File: src/rtl/render_pkg.sv
// Shared render-path definitions: default framebuffer geometry, the transparent key colour,
// and the pixel entry carried from the tile renderer toward VRAM.
package render_pkg;

  localparam int RENDER_ADDR_W = 19;
  localparam int RENDER_DATA_W = 16;
  localparam logic [RENDER_DATA_W-1:0] RENDER_KEY_COLOR = 16'hF81F;

  typedef struct packed {
    logic [RENDER_ADDR_W-1:0] addr;
    logic [RENDER_DATA_W-1:0] data;
  } pixel_entry_t;

endpackage

File: src/rtl/fb_fifo.sv
// Synchronous FIFO holding pixel entries. Pointers carry one extra wrap bit so that
// full and empty stay distinct. The head reads as zero whenever the FIFO is empty.
module fb_fifo #(
  parameter int DEPTH   = 16,
  parameter int ENTRY_W = 35
) (
  input  logic                     clk,
  input  logic                     rstn,
  input  logic                     push,
  input  logic                     pop,
  input  logic [ENTRY_W-1:0]       wr_entry,
  output logic [ENTRY_W-1:0]       rd_entry,
  output logic [$clog2(DEPTH):0]   level,
  output logic                     full
);

  localparam int PTR_W = $clog2(DEPTH);
  localparam int LVL_W = PTR_W + 1;
  localparam logic [LVL_W-1:0] FULL_LVL = LVL_W'(DEPTH);

  logic [ENTRY_W-1:0] mem [DEPTH];
  logic [LVL_W-1:0]   wr_ptr;
  logic [LVL_W-1:0]   rd_ptr;

  // The storage array carries no reset; its contents are masked until level says otherwise.
  always_ff @(posedge clk) begin
    if (push) begin
      mem[wr_ptr[PTR_W-1:0]] <= wr_entry;
    end
  end

  always_ff @(posedge clk or negedge rstn) begin
    if (!rstn) begin
      wr_ptr <= '0;
      rd_ptr <= '0;
    end else begin
      if (push) begin
        wr_ptr <= wr_ptr + LVL_W'(1);
      end
      if (pop) begin
        rd_ptr <= rd_ptr + LVL_W'(1);
      end
    end
  end

  assign level    = wr_ptr - rd_ptr;
  assign full     = (level == FULL_LVL);
  assign rd_entry = (level != '0) ? mem[rd_ptr[PTR_W-1:0]] : '0;

endmodule

File: src/rtl/fb_write_buffer.sv
// Pixel write buffer between the tile renderer and VRAM, with a sticky overflow flag.
// Defining FB_COLOR_KEY_EN drops writes whose colour equals KEY_COLOR before they are stored.
module fb_write_buffer
  import render_pkg::*;
#(
  parameter int                DEPTH     = 16,
  parameter int                ADDR_W    = RENDER_ADDR_W,
  parameter int                DATA_W    = RENDER_DATA_W,
  parameter logic [DATA_W-1:0] KEY_COLOR = DATA_W'(RENDER_KEY_COLOR)
) (
  input  logic                   clk,
  input  logic                   rstn,
  input  logic [ADDR_W-1:0]      in_addr,
  input  logic [DATA_W-1:0]      in_data,
  input  logic                   in_wr,
  output logic [ADDR_W-1:0]      out_addr,
  output logic [DATA_W-1:0]      out_data,
  output logic                   out_valid,
  input  logic                   out_ready,
  output logic [$clog2(DEPTH):0] level,
  output logic                   overflow,
  output logic                   idle
);

  localparam int ENTRY_W = ADDR_W + DATA_W;

`ifdef FB_COLOR_KEY_EN
  localparam logic KEY_FILTER = 1'b1;
`else
  localparam logic KEY_FILTER = 1'b0;
`endif

  logic               key_drop;
  logic               pop;
  logic               push;
  logic               full;
  logic [ENTRY_W-1:0] head;

  assign key_drop  = KEY_FILTER && (in_data == KEY_COLOR);
  assign out_valid = (level != '0);
  assign idle      = (level == '0);
  assign pop       = out_valid && out_ready;
  // A full FIFO still takes a write when the head leaves in the same cycle.
  assign push      = in_wr && !key_drop && (!full || pop);

  fb_fifo #(
    .DEPTH   (DEPTH),
    .ENTRY_W (ENTRY_W)
  ) u_fifo (
    .clk      (clk),
    .rstn     (rstn),
    .push     (push),
    .pop      (pop),
    .wr_entry ({in_addr, in_data}),
    .rd_entry (head),
    .level    (level),
    .full     (full)
  );

  assign {out_addr, out_data} = head;

  always_ff @(posedge clk or negedge rstn) begin
    if (!rstn) begin
      overflow <= 1'b0;
    end else if (in_wr && !key_drop && full && !pop) begin
      overflow <= 1'b1;
    end
  end

endmodule

File: config.mk
export PLATFORM = asap7
export DESIGN_NAME = fb_write_buffer
export DESIGN_NICKNAME = d
export VERILOG_FILES = /design/src/rtl/render_pkg.sv /design/src/rtl/fb_fifo.sv /design/src/rtl/fb_write_buffer.sv
export SDC_FILE = /design/constraint.sdc
export NUM_CORES = 1
export LEC_CHECK = 0
export CORE_ASPECT_RATIO = 1.4
export CORE_MARGIN = 1.2
export CORE_UTILIZATION = 50
export CORNER = BC
export CTS_CLUSTER_SIZE = 25
export DETAILED_ROUTE_END_ITERATION = 10
export DONT_BUFFER_PORTS = 1
export PLACE_DENSITY = 0.68
export SLEW_MARGIN = 30
export SYNTH_ARGS = -nofsm -noshare
export SYNTH_HDL_FRONTEND = slang
export SYNTH_SLANG_ARGS = --single-unit
File: constraint.sdc
# times in ps, capacitances in fF
create_clock -name clk -period 1060 [get_ports clk]
set_clock_uncertainty 15 [all_clocks]
set_input_delay 0 -clock clk [delete_from_list [all_inputs] [get_ports clk]]
set_output_delay 0 -clock clk [all_outputs]
set_load 10 [all_outputs]
Yosys cells after proc, flatten, opt, wreduce, memory -nomap -nowiden

Memory sizes are Yosys's and may differ from the RTL's.
Cells that the tools add are included.

Add/subtract/negate cells: 3
Equality and inequality tests: 1
Reduce and logical (&&, ||, !) cells: 9
Muxes and demuxes: 3

Operators by type and width:

| cell                                                          | number |
|---|---|
| 35-bit two-way mux                                            | 1 |
| 5-bit by 1-bit adder with 5-bit output, second input constant | 2 |
| 5-bit equality test, second input constant                    | 1 |
| 5-bit logical NOT                                             | 1 |
| 5-bit nonzero test                                            | 1 |
| 5-bit subtractor                                              | 1 |
| 1-bit logical AND                                             | 4 |
| 1-bit logical NOT                                             | 2 |
| 1-bit two-way mux                                             | 2 |
| 1-bit logical OR                                              | 1 |

Input port bits: 39
Output and inout bits: 43
RAM bits: 560
Memories kept: 1
Register bits: 11

Memory list:

| memory     | depth | bits a word | rd ports | clocked after Yosys merged registers in | write ports | line          | RTL |
|---|---|---|---|---|---|---|---|
| u_fifo.mem | 16    | 35          | 1        | 0                                       | 1           | fb_fifo.sv:21 | `logic [ENTRY_W-1:0] mem [DEPTH];` |

Depth between registers and ports, before layout

Gate-level depths: netlist (run 1).

Word-level depth: 7
Mapped depth: 16

Modules after synthesis

A second synthesis (run 1) with hierarchy kept.

Cell total of the unflattened synthesis: 2905
Area total of the unflattened synthesis: 381.879 um2

Modules (own cells, without submodules):

| module          | times used | sequential area each (um2) | area an instance (um2) | cells each |
|---|---|---|---|---|
| fb_fifo         | 1          | 167.087                    | 380.611                | 2894 |
| fb_write_buffer | 1          | 0.379                      | 1.268                  | 11 |

Worst setup path after synthesis (run 1)

Ideal clock, no wire load.

Path kind: register to register
From: reg u_fifo.rd_ptr[0]
To: mem u_fifo.mem[11][25]
Path buffers: 5
Required time: 1030.0 ps
Period minus slack after synthesis: 348.4 ps
Data arrival time: 318.3 ps
Path slack: 711.6 ps
Stages on the path, launching flop included: 15
Cells stage by stage: DFFASRHQNx1 -> BUFx6f -> INVx1 -> BUFx2 -> BUFx2 -> AND2x2 -> FAx1 -> XNOR2x2 -> XNOR2x2 -> AND5x2 -> AO21x1 -> BUFx3 -> BUFx2 -> OR3x1 -> OA21x2

Cells in the longest elaborated chain, start to end: 7

Ends and longest elaborated chain:

| element                                                          | line                                         | RTL |
|---|---|---|
| start: declaration                                               | fb_fifo.sv:23                                | `logic [LVL_W-1:0] rd_ptr;` |
| start signal: assignment                                         | fb_fifo.sv:41                                | `rd_ptr <= rd_ptr + LVL_W'(1);` |
| 5-bit subtractor *                                               | fb_fifo.sv:46                                | `assign level = wr_ptr - rd_ptr;` |
| 5-bit equality test / 5-bit nonzero test (equally long branches) | fb_fifo.sv:47, fb_write_buffer.sv:40         |  |
| 1-bit logical NOT / 1-bit logical AND (equally long branches)    | fb_write_buffer.sv:44, fb_write_buffer.sv:42 |  |
| 1-bit logical OR *                                               | fb_write_buffer.sv:44                        | `assign push = in_wr && !key_drop && (!full \|\| pop);` |
| 1-bit logical AND *                                              | fb_write_buffer.sv:44                        |  |
| 1-bit two-way mux *                                              | fb_fifo.sv:27                                | `if (push) begin` |
| 1-bit two-way mux (implied by the code) *                        | fb_fifo.sv:28                                | `mem[wr_ptr[PTR_W-1:0]] <= wr_entry;` |
| end: declaration                                                 | fb_fifo.sv:21                                |  |

Every way passes the cells marked *; elsewhere a longest branch is shown, timed or not.

Final worst setup path (run 1)

From: reg u_fifo.rd_ptr[1]
To: mem u_fifo.mem[2][25]

Same word-level chain as after synthesis.

==> results_dict.tcl, run 1 <==
set metrics [dict create \
    r2r-end "u_fifo.mem[2][25]$_DFFE_PP_" \
    detail_route.first_pass.iterations 4 \
    timing.final.crit_share_pct 59.4 \
    port_buffers 0 \
    worstSetupEndpointType "flop" \
    timing_worst_setup_path_type "reg2reg" \
    area_growth_pct 6.12 \
    drc 0 \
    synth_cells 3197 \
    path_clk_slew_ps 21 \
    timing.critical_path.cells "BUFx6f, INVx2, FAx1, XNOR2x2, XNOR2x2, AND5x2, AO21x2, NOR2x2, OA21x2" \
    nets 3367 \
    post_synth_instance_area_um2 401 \
    stdcell_count 3592 \
    crit_path_max_incr_delay_ps 92 \
    clock_tree.buffer_depth 3 \
    postRouteWirelength_um 9800 \
    whs_path_depth 7 \
    via_count 28900 \
    rrSetupSlack_ps 430 \
    cts-hold-fix-buffers 357 \
    initial_utilization_pct 50.6 \
    netlist.area_leader.share_pct 40.7 \
    ys_seq_area_share_pct 41.7 \
    period_needed_ps 630 \
    maxSlewViolCount 0 \
    hold_path_class "in2reg" \
    run_status "finished clean" \
    timing_worst_slew_pin_value_ps 241 \
    synth_area_per_cell_um2 0.126 \
    timing.critical_path.mode_cell "XNOR2x2_ASAP7_75t_R" \
    fmax_mhz 1590 \
    min_from "in_addr[3]" \
    yosys-top-cells-area "DFFHQNx1_ASAP7_75t_R 41%, OA21x2_ASAP7_75t_R 15%, NAND2x1_ASAP7_75t_R 14%" \
    viasPerCell 8.05 \
    hold_end "u_fifo.mem[6][19]$_DFFE_PP_" \
    clk-insertion-delay-late_ps 81 \
    grt_pass1_vias 26000 \
    grt_setup_unrepaired "no" \
    crit_fanout 129 \
    ir_drop_v 0.00394 \
    tritoncts "done" \
    yosysWarningCount 1 \
    antenna_cells_inserted 0 \
    worst_slew_margin_rel_pct 24.8 \
    top_level_i_o_count 82 \
    drt_iter0_markers 519 \
    place_hpwl_um 5380 \
    gp_routability_congestion 0.572 \
    cts.repair_timing.setup_buffer_count 0 \
    grt_overflow 0 \
    dp_cells 3180 \
    wire_per_inst_um 2.73 \
    design.die.area_um2 947 \
    worst_r2r_path_depth 9 \
    setup.worst_path.start_class "flop" \
    die_w_um 26.3 \
    placementRows 123 \
    cts.root.buffer_cell "BUFx8_ASAP7_75t_R" \
    fin_util_pct 53.7 \
    timing.critical_path.arrival_ps 688 \
    ys_ff_latch 571 \
    number_of_cts_inserted_buffers 28 \
    filler_cell_count 3946 \
    final_layout_size_suffix_gt1_share_pct 40.3 \
    ant_nets_after_route 0 \
    die_y_um 35.9 \
    grt_pass1_wl_um 14600 \
    cts_htree_levels 1 \
    grt_util_all_layers_pct 12.0 \
    cellPowerDensity_mw_per_mm2 12000 \
    critical_path.reg2reg.startpoint "u_fifo.rd_ptr[1]$_DFFE_PN0P_" \
    grt_start_max_net_pins 144 \
    synthDistinctLibCells 31 \
    core-area_um2 793 \
    timing.final.setup_violations 0 \
    cp_slowest_cell "NOR2x2_ASAP7_75t_R" \
    p_leak_nw 261 \
    final-hold-violation-count 0 \
    cap_viol_max_count 0 \
    critical_path_required_ps 1118 \
    post_cts.resized_instances 0 \
    synth_area_leader_cell "DFFHQNx1_ASAP7_75t_R" \
    clock_sinks 571 \
    final.setup.tns_ps 0 \
]
## routing by layer
layer / vias to the layer above / GRT usage, % / routed length [um]
M3: 1738 / 27.3 / 5180
M7: - / 0.116 / 11
M6: 2 / 0.00652 / 0
M2: 16200 / 26.5 / 3430
M5: 2 / 1.94 / 202
M4: 134 / 1.92 / 975
M1: 10800 / - / -
## worst max-delay path: cells and delay by family, from the launching register on
family	cells	cell delay, ps
AND/OR/NAND/NOR	2	138
AO/OA/AOI/OAI	2	126
flip-flops	1	43
XOR/XNOR	2	56
buffers and inverters	2	137
adder cells (fa/ha/maj)	1	49
## cells by family (layout without fill, tap and decap cells)
logic type	after synthesis	in the layout	share of synthesized area, %
buf+inv	634	773	10.0
simple gates	1040	1040	22.9
other cells	1	11	0.0109
xor+xnor	16	16	0.639
compound gates	933	933	24.6
flops	571	571	41.7
fa+ha+maj	2	2	0.0835
## how the worst max path moves through the flow
stage / start / to / slack, ps / cells after the start
final: u_fifo.rd_ptr[1]$_DFFE_PN0P_ / u_fifo.mem[2][25]$_DFFE_PP_ / 430 / 9
after global placement: u_fifo.rd_ptr[0]$_DFFE_PN0P_ / u_fifo.mem[2][25]$_DFFE_PP_ / 454 / 10
after global routing: u_fifo.rd_ptr[1]$_DFFE_PN0P_ / u_fifo.mem[2][25]$_DFFE_PP_ / 418 / 9
after CTS: u_fifo.rd_ptr[2]$_DFFE_PN0P_ / out_addr[10] / 440 / 6
after detailed placement: u_fifo.rd_ptr[2]$_DFFE_PN0P_ / u_fifo.mem[2][29]$_DFFE_PP_ / 456 / 7
after floorplan: u_fifo.rd_ptr[0]$_DFFE_PN0P_ / u_fifo.mem[11][25]$_DFFE_PP_ / 712 / 14
## registers in the layout, summed over array words and instances (netlist names)
signal,count
u_fifo.mem,560
u_fifo.wr_ptr,5
u_fifo.rd_ptr,5
overflow,1
## through the flow
stage / power [mW] / setup slack (ps) / cell area, um^2 / hold slack, ps
finish: 5.12 / 430 / 426 / 1.84
global route: 5.27 / 418 / 426 / 1.46
CTS: 5.10 / 440 / 424 / 0.302
detailed placement: 4.43 / 456 / 386 / -31.6
global placement: 4.41 / 454 / 386 / -31.5
floorplan: 4.23 / 712 / 402 / -31.9
## layout by cell type, fill, tap and decap left out, drive strengths merged
cell       synthesis  layout
NOR2              25      25
AND2               4       4
CKINVDC            0       1
AND3              34      34
XOR2               5       5
TIEHI              1      11
AND5               1       1
XNOR2             11      11
OAI22             12      12
NAND3              1       1
AO21              63      63
OR3              309     309
AOI21              1       1
AND4              13      13
OAI21              1       1
DFFASRHQN         11      11
BUF              302     434
NAND2            645     645
AOI211             1       1
OR2                7       7
OA21             585     585
OA211            270     270
OR4                1       1
INV              332     338
MAJ                1       1
DFFHQN           560     560
FA                 1       1
## Yosys cell counts (all sizes together)
cell and instances:
DFFHQN 560, NOR2 25, AOI21 1, XOR2 5, DFFASRHQN 11, NAND2 645, AND5 1, OA21 585
XNOR2 11, TIEHI 1, OAI21 1, OAI22 12, BUF 302, OA211 270, AND4 13, MAJ 1
AO21 63, OR2 7, NAND3 1, AOI211 1, AND2 4, OR3 309, OR4 1, AND3 34
INV 332, FA 1
## power by group
| group | switching, mW | total (mW) | internal, mW |
|---|---|---|---|
| clock | 0.288 | 0.584 | 0.296 |
| sequential | 0.298 | 1.85 | 1.55 |
| combinational | 1.37 | 2.69 | 1.32 |
| total | 1.96 | 5.12 | 3.16 |
## layout make-up
cell class	instances	area, um^2	share of cell area [%]
inverter	332	14.6	3.43
multi-input combinational	1991	194	45.5
tap	246	7.17	1.68
clock buffer	42	10.9	2.57
timing repair buffer	392	30.7	7.21
sequential	571	167	39.3
clock inverter	7	0.816	0.192
tie	11	0.481	0.113
(Power assumes the default switching activity.)
==> inputs of run 2 (changes only) <==
==> constraint.sdc (replaced) <==
# times in ps, capacitances in fF
create_clock -name clk -period 608 [get_ports clk]
set_clock_uncertainty 15 [all_clocks]
set_input_delay 0 -clock clk [delete_from_list [all_inputs] [get_ports clk]]
set_output_delay 0 -clock clk [all_outputs]
set_load 10 [all_outputs]
==> results_dict.tcl, run 2 (same netlist as run 1, synthesis figures left out) <==
set metrics [dict create \
    fmax_mhz 1890 \
    cp_slowest_cell "NAND3x2_ASAP7_75t_R" \
    wl_m2_um 3470 \
    die_y_um 35.9 \
    clock_tree.buffer_depth 3 \
    most_common_library_cell_in_the_layout_ignoring_fill_and_taps "NAND2x1_ASAP7_75t_R" \
    die_w_um 26.3 \
    timing_worst_slew_pin_value_ps 272 \
    setup.worst_path.end "out_addr[18]" \
    crit_fanout 65 \
    dr_wl_m3_um 5090 \
    setup.worst_path.start_class "flop" \
    worst_r2r_path_depth 8 \
    fin_util_pct 53.6 \
    design.die.area_um2 947 \
    grt_setup_unrepaired "no" \
    crit_path_max_incr_delay_ps 77 \
    timing.final.setup_violations 0 \
    cts_htree_levels 1 \
    timing.final.crit_share_pct 87.1 \
    postRouteWirelength_um 9820 \
    stdcell_count 3590 \
    cellPowerDensity_mw_per_mm2 21000 \
    critical_path_required_ps 593 \
    timing.critical_path.cells "BUFx6f, INVx2, OA211x2, AOI211x1, XOR2x2, NAND3x2, AND4x1" \
    commonest_cells_after_routing_fill_and_taps_aside "645 x NAND2x1_ASAP7_75t_R, 585 x OA21x2_ASAP7_75t_R, 560 x DFFHQNx1_ASAP7_75t_R, 349 x BUFx2_ASAP7_75t_R, 328 x INVx1_ASAP7_75t_R" \
    placementRows 123 \
    finalPower_mw 8.93 \
    number_of_cts_inserted_buffers 28 \
    detail_route.first_pass.iterations 4 \
    run_status "finished clean" \
    number_of_flip_flops_under_the_largest_register_name 560 \
    grt_overflow 0 \
    clk-insertion-delay-late_ps 80 \
    ir_drop_v 0.00700 \
    final.setup.tns_ps 0 \
    tritoncts "done" \
    path_clk_slew_ps 16 \
    rrSetupSlack_ps 95 \
    ant_nets_after_route 0 \
    core-area_um2 793 \
    place_hpwl_um 5620 \
    final_layout_size_suffix_gt1_share_pct 40.2 \
    drc 0 \
    initial_utilization_pct 50.6 \
    viasPerCell 8.05 \
    r2r-end "u_fifo.mem[2][3]$_DFFE_PP_" \
    clock_sinks 571 \
    cts.repair_timing.setup_buffer_count 0 \
    grt_util_all_layers_pct 12.0 \
    port_buffers 0 \
    cap_viol_max_count 0 \
    maxSlewViolCount 0 \
    nets 3362 \
    timing.critical_path.from "u_fifo.rd_ptr[2]$_DFFE_PN0P_" \
    p_leak_nw 261 \
    wire_per_inst_um 2.73 \
    grt_pass1_wl_um 14600 \
    timing.critical_path.arrival_ps 515 \
    gp_routability_congestion 0.567 \
    critical_path.reg2reg.startpoint "u_fifo.rd_ptr[2]$_DFFE_PN0P_" \
    area_growth_pct 5.92 \
    antenna_cells_inserted 0 \
    grt_start_max_net_pins 120 \
    dp_cells 3192 \
    cts.root.buffer_cell "BUFx8_ASAP7_75t_R" \
    timing_worst_setup_path_type "reg2out" \
    hold_path_class "in2reg" \
    worst_slew_margin_rel_pct 14.9 \
    wl_m4_um 995 \
    final-hold-violation-count 0 \
    top_level_i_o_count 82 \
    grt_pass1_vias 25700 \
    period_needed_ps 530 \
    worstSetupEndpointType "output port" \
    via_count 28900 \
    drt_iter0_markers 615 \
]
-- run 2: cell count changes in the layout (fill, tap and decap cells not counted) --
cell                    previous run  this run
INVx5_ASAP7_75t_R                  0         1
BUFx12_ASAP7_75t_R                 6         5
INVx2_ASAP7_75t_R                  5         4
INVx1_ASAP7_75t_R                327       328
BUFx2_ASAP7_75t_R                363       349
CKINVDCx12_ASAP7_75t_R             1         0
BUFx16f_ASAP7_75t_R               31        28
BUFx24_ASAP7_75t_R                 1         0
BUFx4f_ASAP7_75t_R                 1        10
INVx3_ASAP7_75t_R                  6         2
BUFx6f_ASAP7_75t_R                 4        10
BUFx3_ASAP7_75t_R                 25        31
-- run 2: critical path, delay by kind of cell, from the launching register on --
| kind | cells | cell delay [ps] |
|---|---|---|
| compound gates | 2 | 53 |
| simple gates | 2 | 148 |
| flops | 1 | 43 |
| buf+inv | 2 | 105 |
| xor+xnor | 1 | 41 |
-- run 2: final cells by class --
| type | instances | area [um^2] |
|---|---|---|
| tie cells | 11 | 0.481 |
| clock buffers | 49 | 11.6 |
| fillers | 4078 | 367 |
| well taps | 246 | 7.17 |
| multi-input cells | 1991 | 194 |
| flip-flops and latches | 571 | 167 |
| inverters | 332 | 14.6 |
| repair buffers | 387 | 29.9 |
| clock inverters | 3 | 0.248 |
-- run 2: metrics by stage --
| step | worst slack, ps | hold WS (ps) | instance area [um^2] |
|---|---|---|---|
| floorplan | 260 | -31.9 | 402 |
| global placement | 122 | -31.6 | 388 |
| detailed placement | 115 | -31.6 | 388 |
| CTS | 83.4 | 0.0713 | 425 |
| global route | 64.8 | 0.534 | 425 |
| finish | 78.4 | 4.25 | 425 |
-- run 2: power breakdown --
group / internal, mW / switching (mW) / total [mW]
registers: 2.71 / 0.482 / 3.19
clock network: 0.524 / 0.498 / 1.02
logic: 2.28 / 2.44 / 4.72
total: 5.51 / 3.42 / 8.93
-- run 2: how the worst min path moves through the flow --
stage	cells past startpoint	endpoint	slack (ps)	from
3_5_place_dp	0	overflow$_DFFE_PN0P_	-32	rstn
2_1_floorplan	0	overflow$_DFFE_PN0P_	-32	rstn
3_3_place_gp	0	overflow$_DFFE_PN0P_	-32	rstn
6_report	8	u_fifo.mem[4][8]$_DFFE_PP_	4	in_data[8]
4_1_cts	7	u_fifo.mem[9][32]$_DFFE_PP_	0.07	in_addr[16]
5_1_grt	8	u_fifo.mem[4][8]$_DFFE_PP_	0.5	in_data[8]
-- run 2: metal layers --
| metal | part of all wire [%] | GRT usage, % |
|---|---|---|
| M7 | 0 | 0 |
| M6 | 0 | 0 |
| M5 | 2.6 | 2.31 |
| M4 | 10 | 1.96 |
| M3 | 52 | 26.5 |
| M2 | 35 | 27.1 |
-- run 2: what timing repair did --
item | 4_1_cts | 5_1_grt
gates resized for setup | 0 | 0
hold endpoints to repair | 581 | 0
hold buffers | 344 | 0
==> inputs of run 3 (changes only) <==
--- a/config.mk
+++ b/config.mk
@@ -5,10 +5,12 @@
 export SDC_FILE = /design/constraint.sdc
 export NUM_CORES = 1
 export LEC_CHECK = 0
+export ABC_AREA = 0
 export CORE_ASPECT_RATIO = 1.4
 export CORE_MARGIN = 1.2
 export CORE_UTILIZATION = 50
 export CORNER = BC
+export CTS_BUF_LIST = BUFx4_ASAP7_75t_R BUFx8_ASAP7_75t_R
 export CTS_CLUSTER_SIZE = 25
 export DETAILED_ROUTE_END_ITERATION = 10
 export DONT_BUFFER_PORTS = 1
==> results_dict.tcl, run 3 (same netlist as run 1, synthesis figures left out) <==
set metrics [dict create \
    cts.root.buffer_cell "BUFx8_ASAP7_75t_R" \
    clk-insertion-delay-late_ps 70 \
    fmax_mhz 1910 \
    final-hold-violation-count 0 \
    crit_fanout 65 \
    cts-hold-fix-buffers 297 \
    design.die.area_um2 947 \
    number_of_cts_inserted_buffers 66 \
    seqPwrFrac_pct 35.0 \
    grt_setup_unrepaired "no" \
    cts_htree_levels 3 \
    detail_route.first_pass.iterations 4 \
    critical_path_required_ps 593 \
    number_of_flip_flops_under_the_largest_register_name 560 \
    wire_per_inst_um 2.69 \
    clock_power_share_pct 13.3 \
    comb_power_share_pct 51.7 \
    area_growth_pct 6.38 \
    worst_slew_margin_rel_pct 14.4 \
    grt_pass1_vias 25900 \
    antenna_cells_inserted 0 \
    rrSetupSlack_ps 97 \
    cellPowerDensity_mw_per_mm2 21400 \
    hold_path_class "in2reg" \
    top_level_i_o_count 82 \
    nets 3353 \
    grt_pass1_wl_um 14500 \
    tritoncts "done" \
    grt_start_max_net_pins 120 \
    initial_utilization_pct 50.6 \
    worst_r2r_path_depth 8 \
    post_cts.resized_instances 0 \
    timing.final.crit_share_pct 86.1 \
    die_w_um 26.3 \
    cap_viol_max_count 0 \
    drc 0 \
    final_layout_size_suffix_gt1_share_pct 40.4 \
    viasPerCell 8.03 \
    timing.critical_path.arrival_ps 508 \
    clock_sinks 571 \
    cts.repair_timing.setup_buffer_count 0 \
    setup.worst_path.end "out_addr[10]" \
    most_common_library_cell_in_the_layout_ignoring_fill_and_taps "NAND2x1_ASAP7_75t_R" \
    finalInstanceArea_um2 427 \
    drt_iter0_markers 630 \
    final.setup.tns_ps 0 \
    setup.worst_path.start_class "flop" \
    placementRows 123 \
    run_status "finished clean" \
    timing.critical_path.from "u_fifo.rd_ptr[2]$_DFFE_PN0P_" \
    power.switching_mw 3.42 \
    p_leak_nw 262 \
    grt_util_all_layers_pct 12.0 \
    internal-power_mw 5.70 \
    gp_routability_congestion 0.567 \
    ant_nets_after_route 0 \
    timing.final.setup_violations 0 \
    r2r-end "u_fifo.mem[2][34]$_DFFE_PP_" \
    via_count 28900 \
    timing_worst_setup_path_type "reg2out" \
    critical_path.reg2reg.startpoint "u_fifo.rd_ptr[2]$_DFFE_PN0P_" \
    clock_tree.buffer_depth 3 \
    path_clk_slew_ps 13 \
    die_y_um 35.9 \
    ir_drop_v 0.00616 \
    grt_overflow 0 \
    maxSlewViolCount 0 \
    port_buffers 0 \
    period_needed_ps 523 \
    swShare_pct 37.5 \
    worstSetupEndpointType "output port" \
    postRouteWirelength_um 9690 \
    timing_worst_slew_pin_value_ps 274 \
    placedInstanceArea_um2 388 \
    core-area_um2 793 \
    commonest_cells_after_routing_fill_and_taps_aside "645 x NAND2x1_ASAP7_75t_R, 585 x OA21x2_ASAP7_75t_R, 560 x DFFHQNx1_ASAP7_75t_R, 328 x INVx1_ASAP7_75t_R, 309 x OR3x1_ASAP7_75t_R" \
    place_hpwl_um 5620 \
    filler_cell_count 4065 \
]
==> run 3: cell count changes in the layout (fill, tap and decap cells not counted), sizes merged <==
cell,previous run,this run
INV,335,334
BUF,436,449
==> run 3: how the worst min path moves through the flow <==
stage	startpoint	end	slack [ps]	cells past startpoint
final	in_addr[1]	u_fifo.mem[6][17]$_DFFE_PP_	5	6
after detailed placement	rstn	overflow$_DFFE_PN0P_	-32	0
after global routing	in_addr[1]	u_fifo.mem[6][17]$_DFFE_PP_	0.6	6
after global placement	rstn	overflow$_DFFE_PN0P_	-32	0
after floorplan	rstn	overflow$_DFFE_PN0P_	-32	0
after CTS	in_addr[1]	u_fifo.mem[6][17]$_DFFE_PP_	0.1	6
==> run 3: critical path, stage by stage, from the launching register on <==
cell and delay [ps]:
DFFASRHQNx1_ASAP7_75t_R 42, BUFx6f_ASAP7_75t_R 38, INVx2_ASAP7_75t_R 67, OA211x2_ASAP7_75t_R 41, AOI211x1_ASAP7_75t_R 13, XOR2x2_ASAP7_75t_R 41
NAND3x2_ASAP7_75t_R 76, AND4x1_ASAP7_75t_R 71
==> run 3: metal layers <==
layer / track usage [%] / part of all wire, % / routed length, um / vias up
M1: - / - / - / 10800
M3: 26.0 / 52 / 5020 / 1804
M5: 2.79 / 2.6 / 250 / 0
M7: 0 / 0 / 0 / -
M4: 2.23 / 10 / 985 / 183
M6: 0 / 0 / 0 / 0
M2: 26.8 / 35 / 3430 / 16100
==> run 3: area by class of cell <==
class	instances	area, um^2	share of cell area (%)
clock inverters	2	0.131	0.0307
flip-flops and latches	571	167	39.2
clock buffers	109	17.0	3.97
repair buffers	340	26.5	6.20
well taps	246	7.17	1.68
inverters	332	14.6	3.41
tie cells	11	0.481	0.113
multi-input cells	1991	194	45.4
==> run 3: through the flow <==
stage	setup slack (ps)	hold WS, ps	power [mW]	utilization (%)	std cells
after floorplan	260	-31.9	7.38	-	3207
after global placement	122	-31.6	7.70	48.9	3192
after detailed placement	115	-31.6	7.74	48.9	3192
after CTS	94.4	0.0982	9.09	53.8	3600
after global routing	73.7	0.630	9.38	53.9	3602
final	84.6	4.59	9.12	53.9	3602
==> run 3: power groups by stage <==
stage / Clock (mW) / Sequential, mW / Combinational (mW)
final: 1.21 / 3.20 / 4.72
after global routing: 1.26 / 3.23 / 4.88
after CTS: 1.21 / 3.20 / 4.68
after detailed placement: 0 / 3.24 / 4.50
after global placement: 0 / 3.23 / 4.47
after floorplan: 0 / 3.19 / 4.19
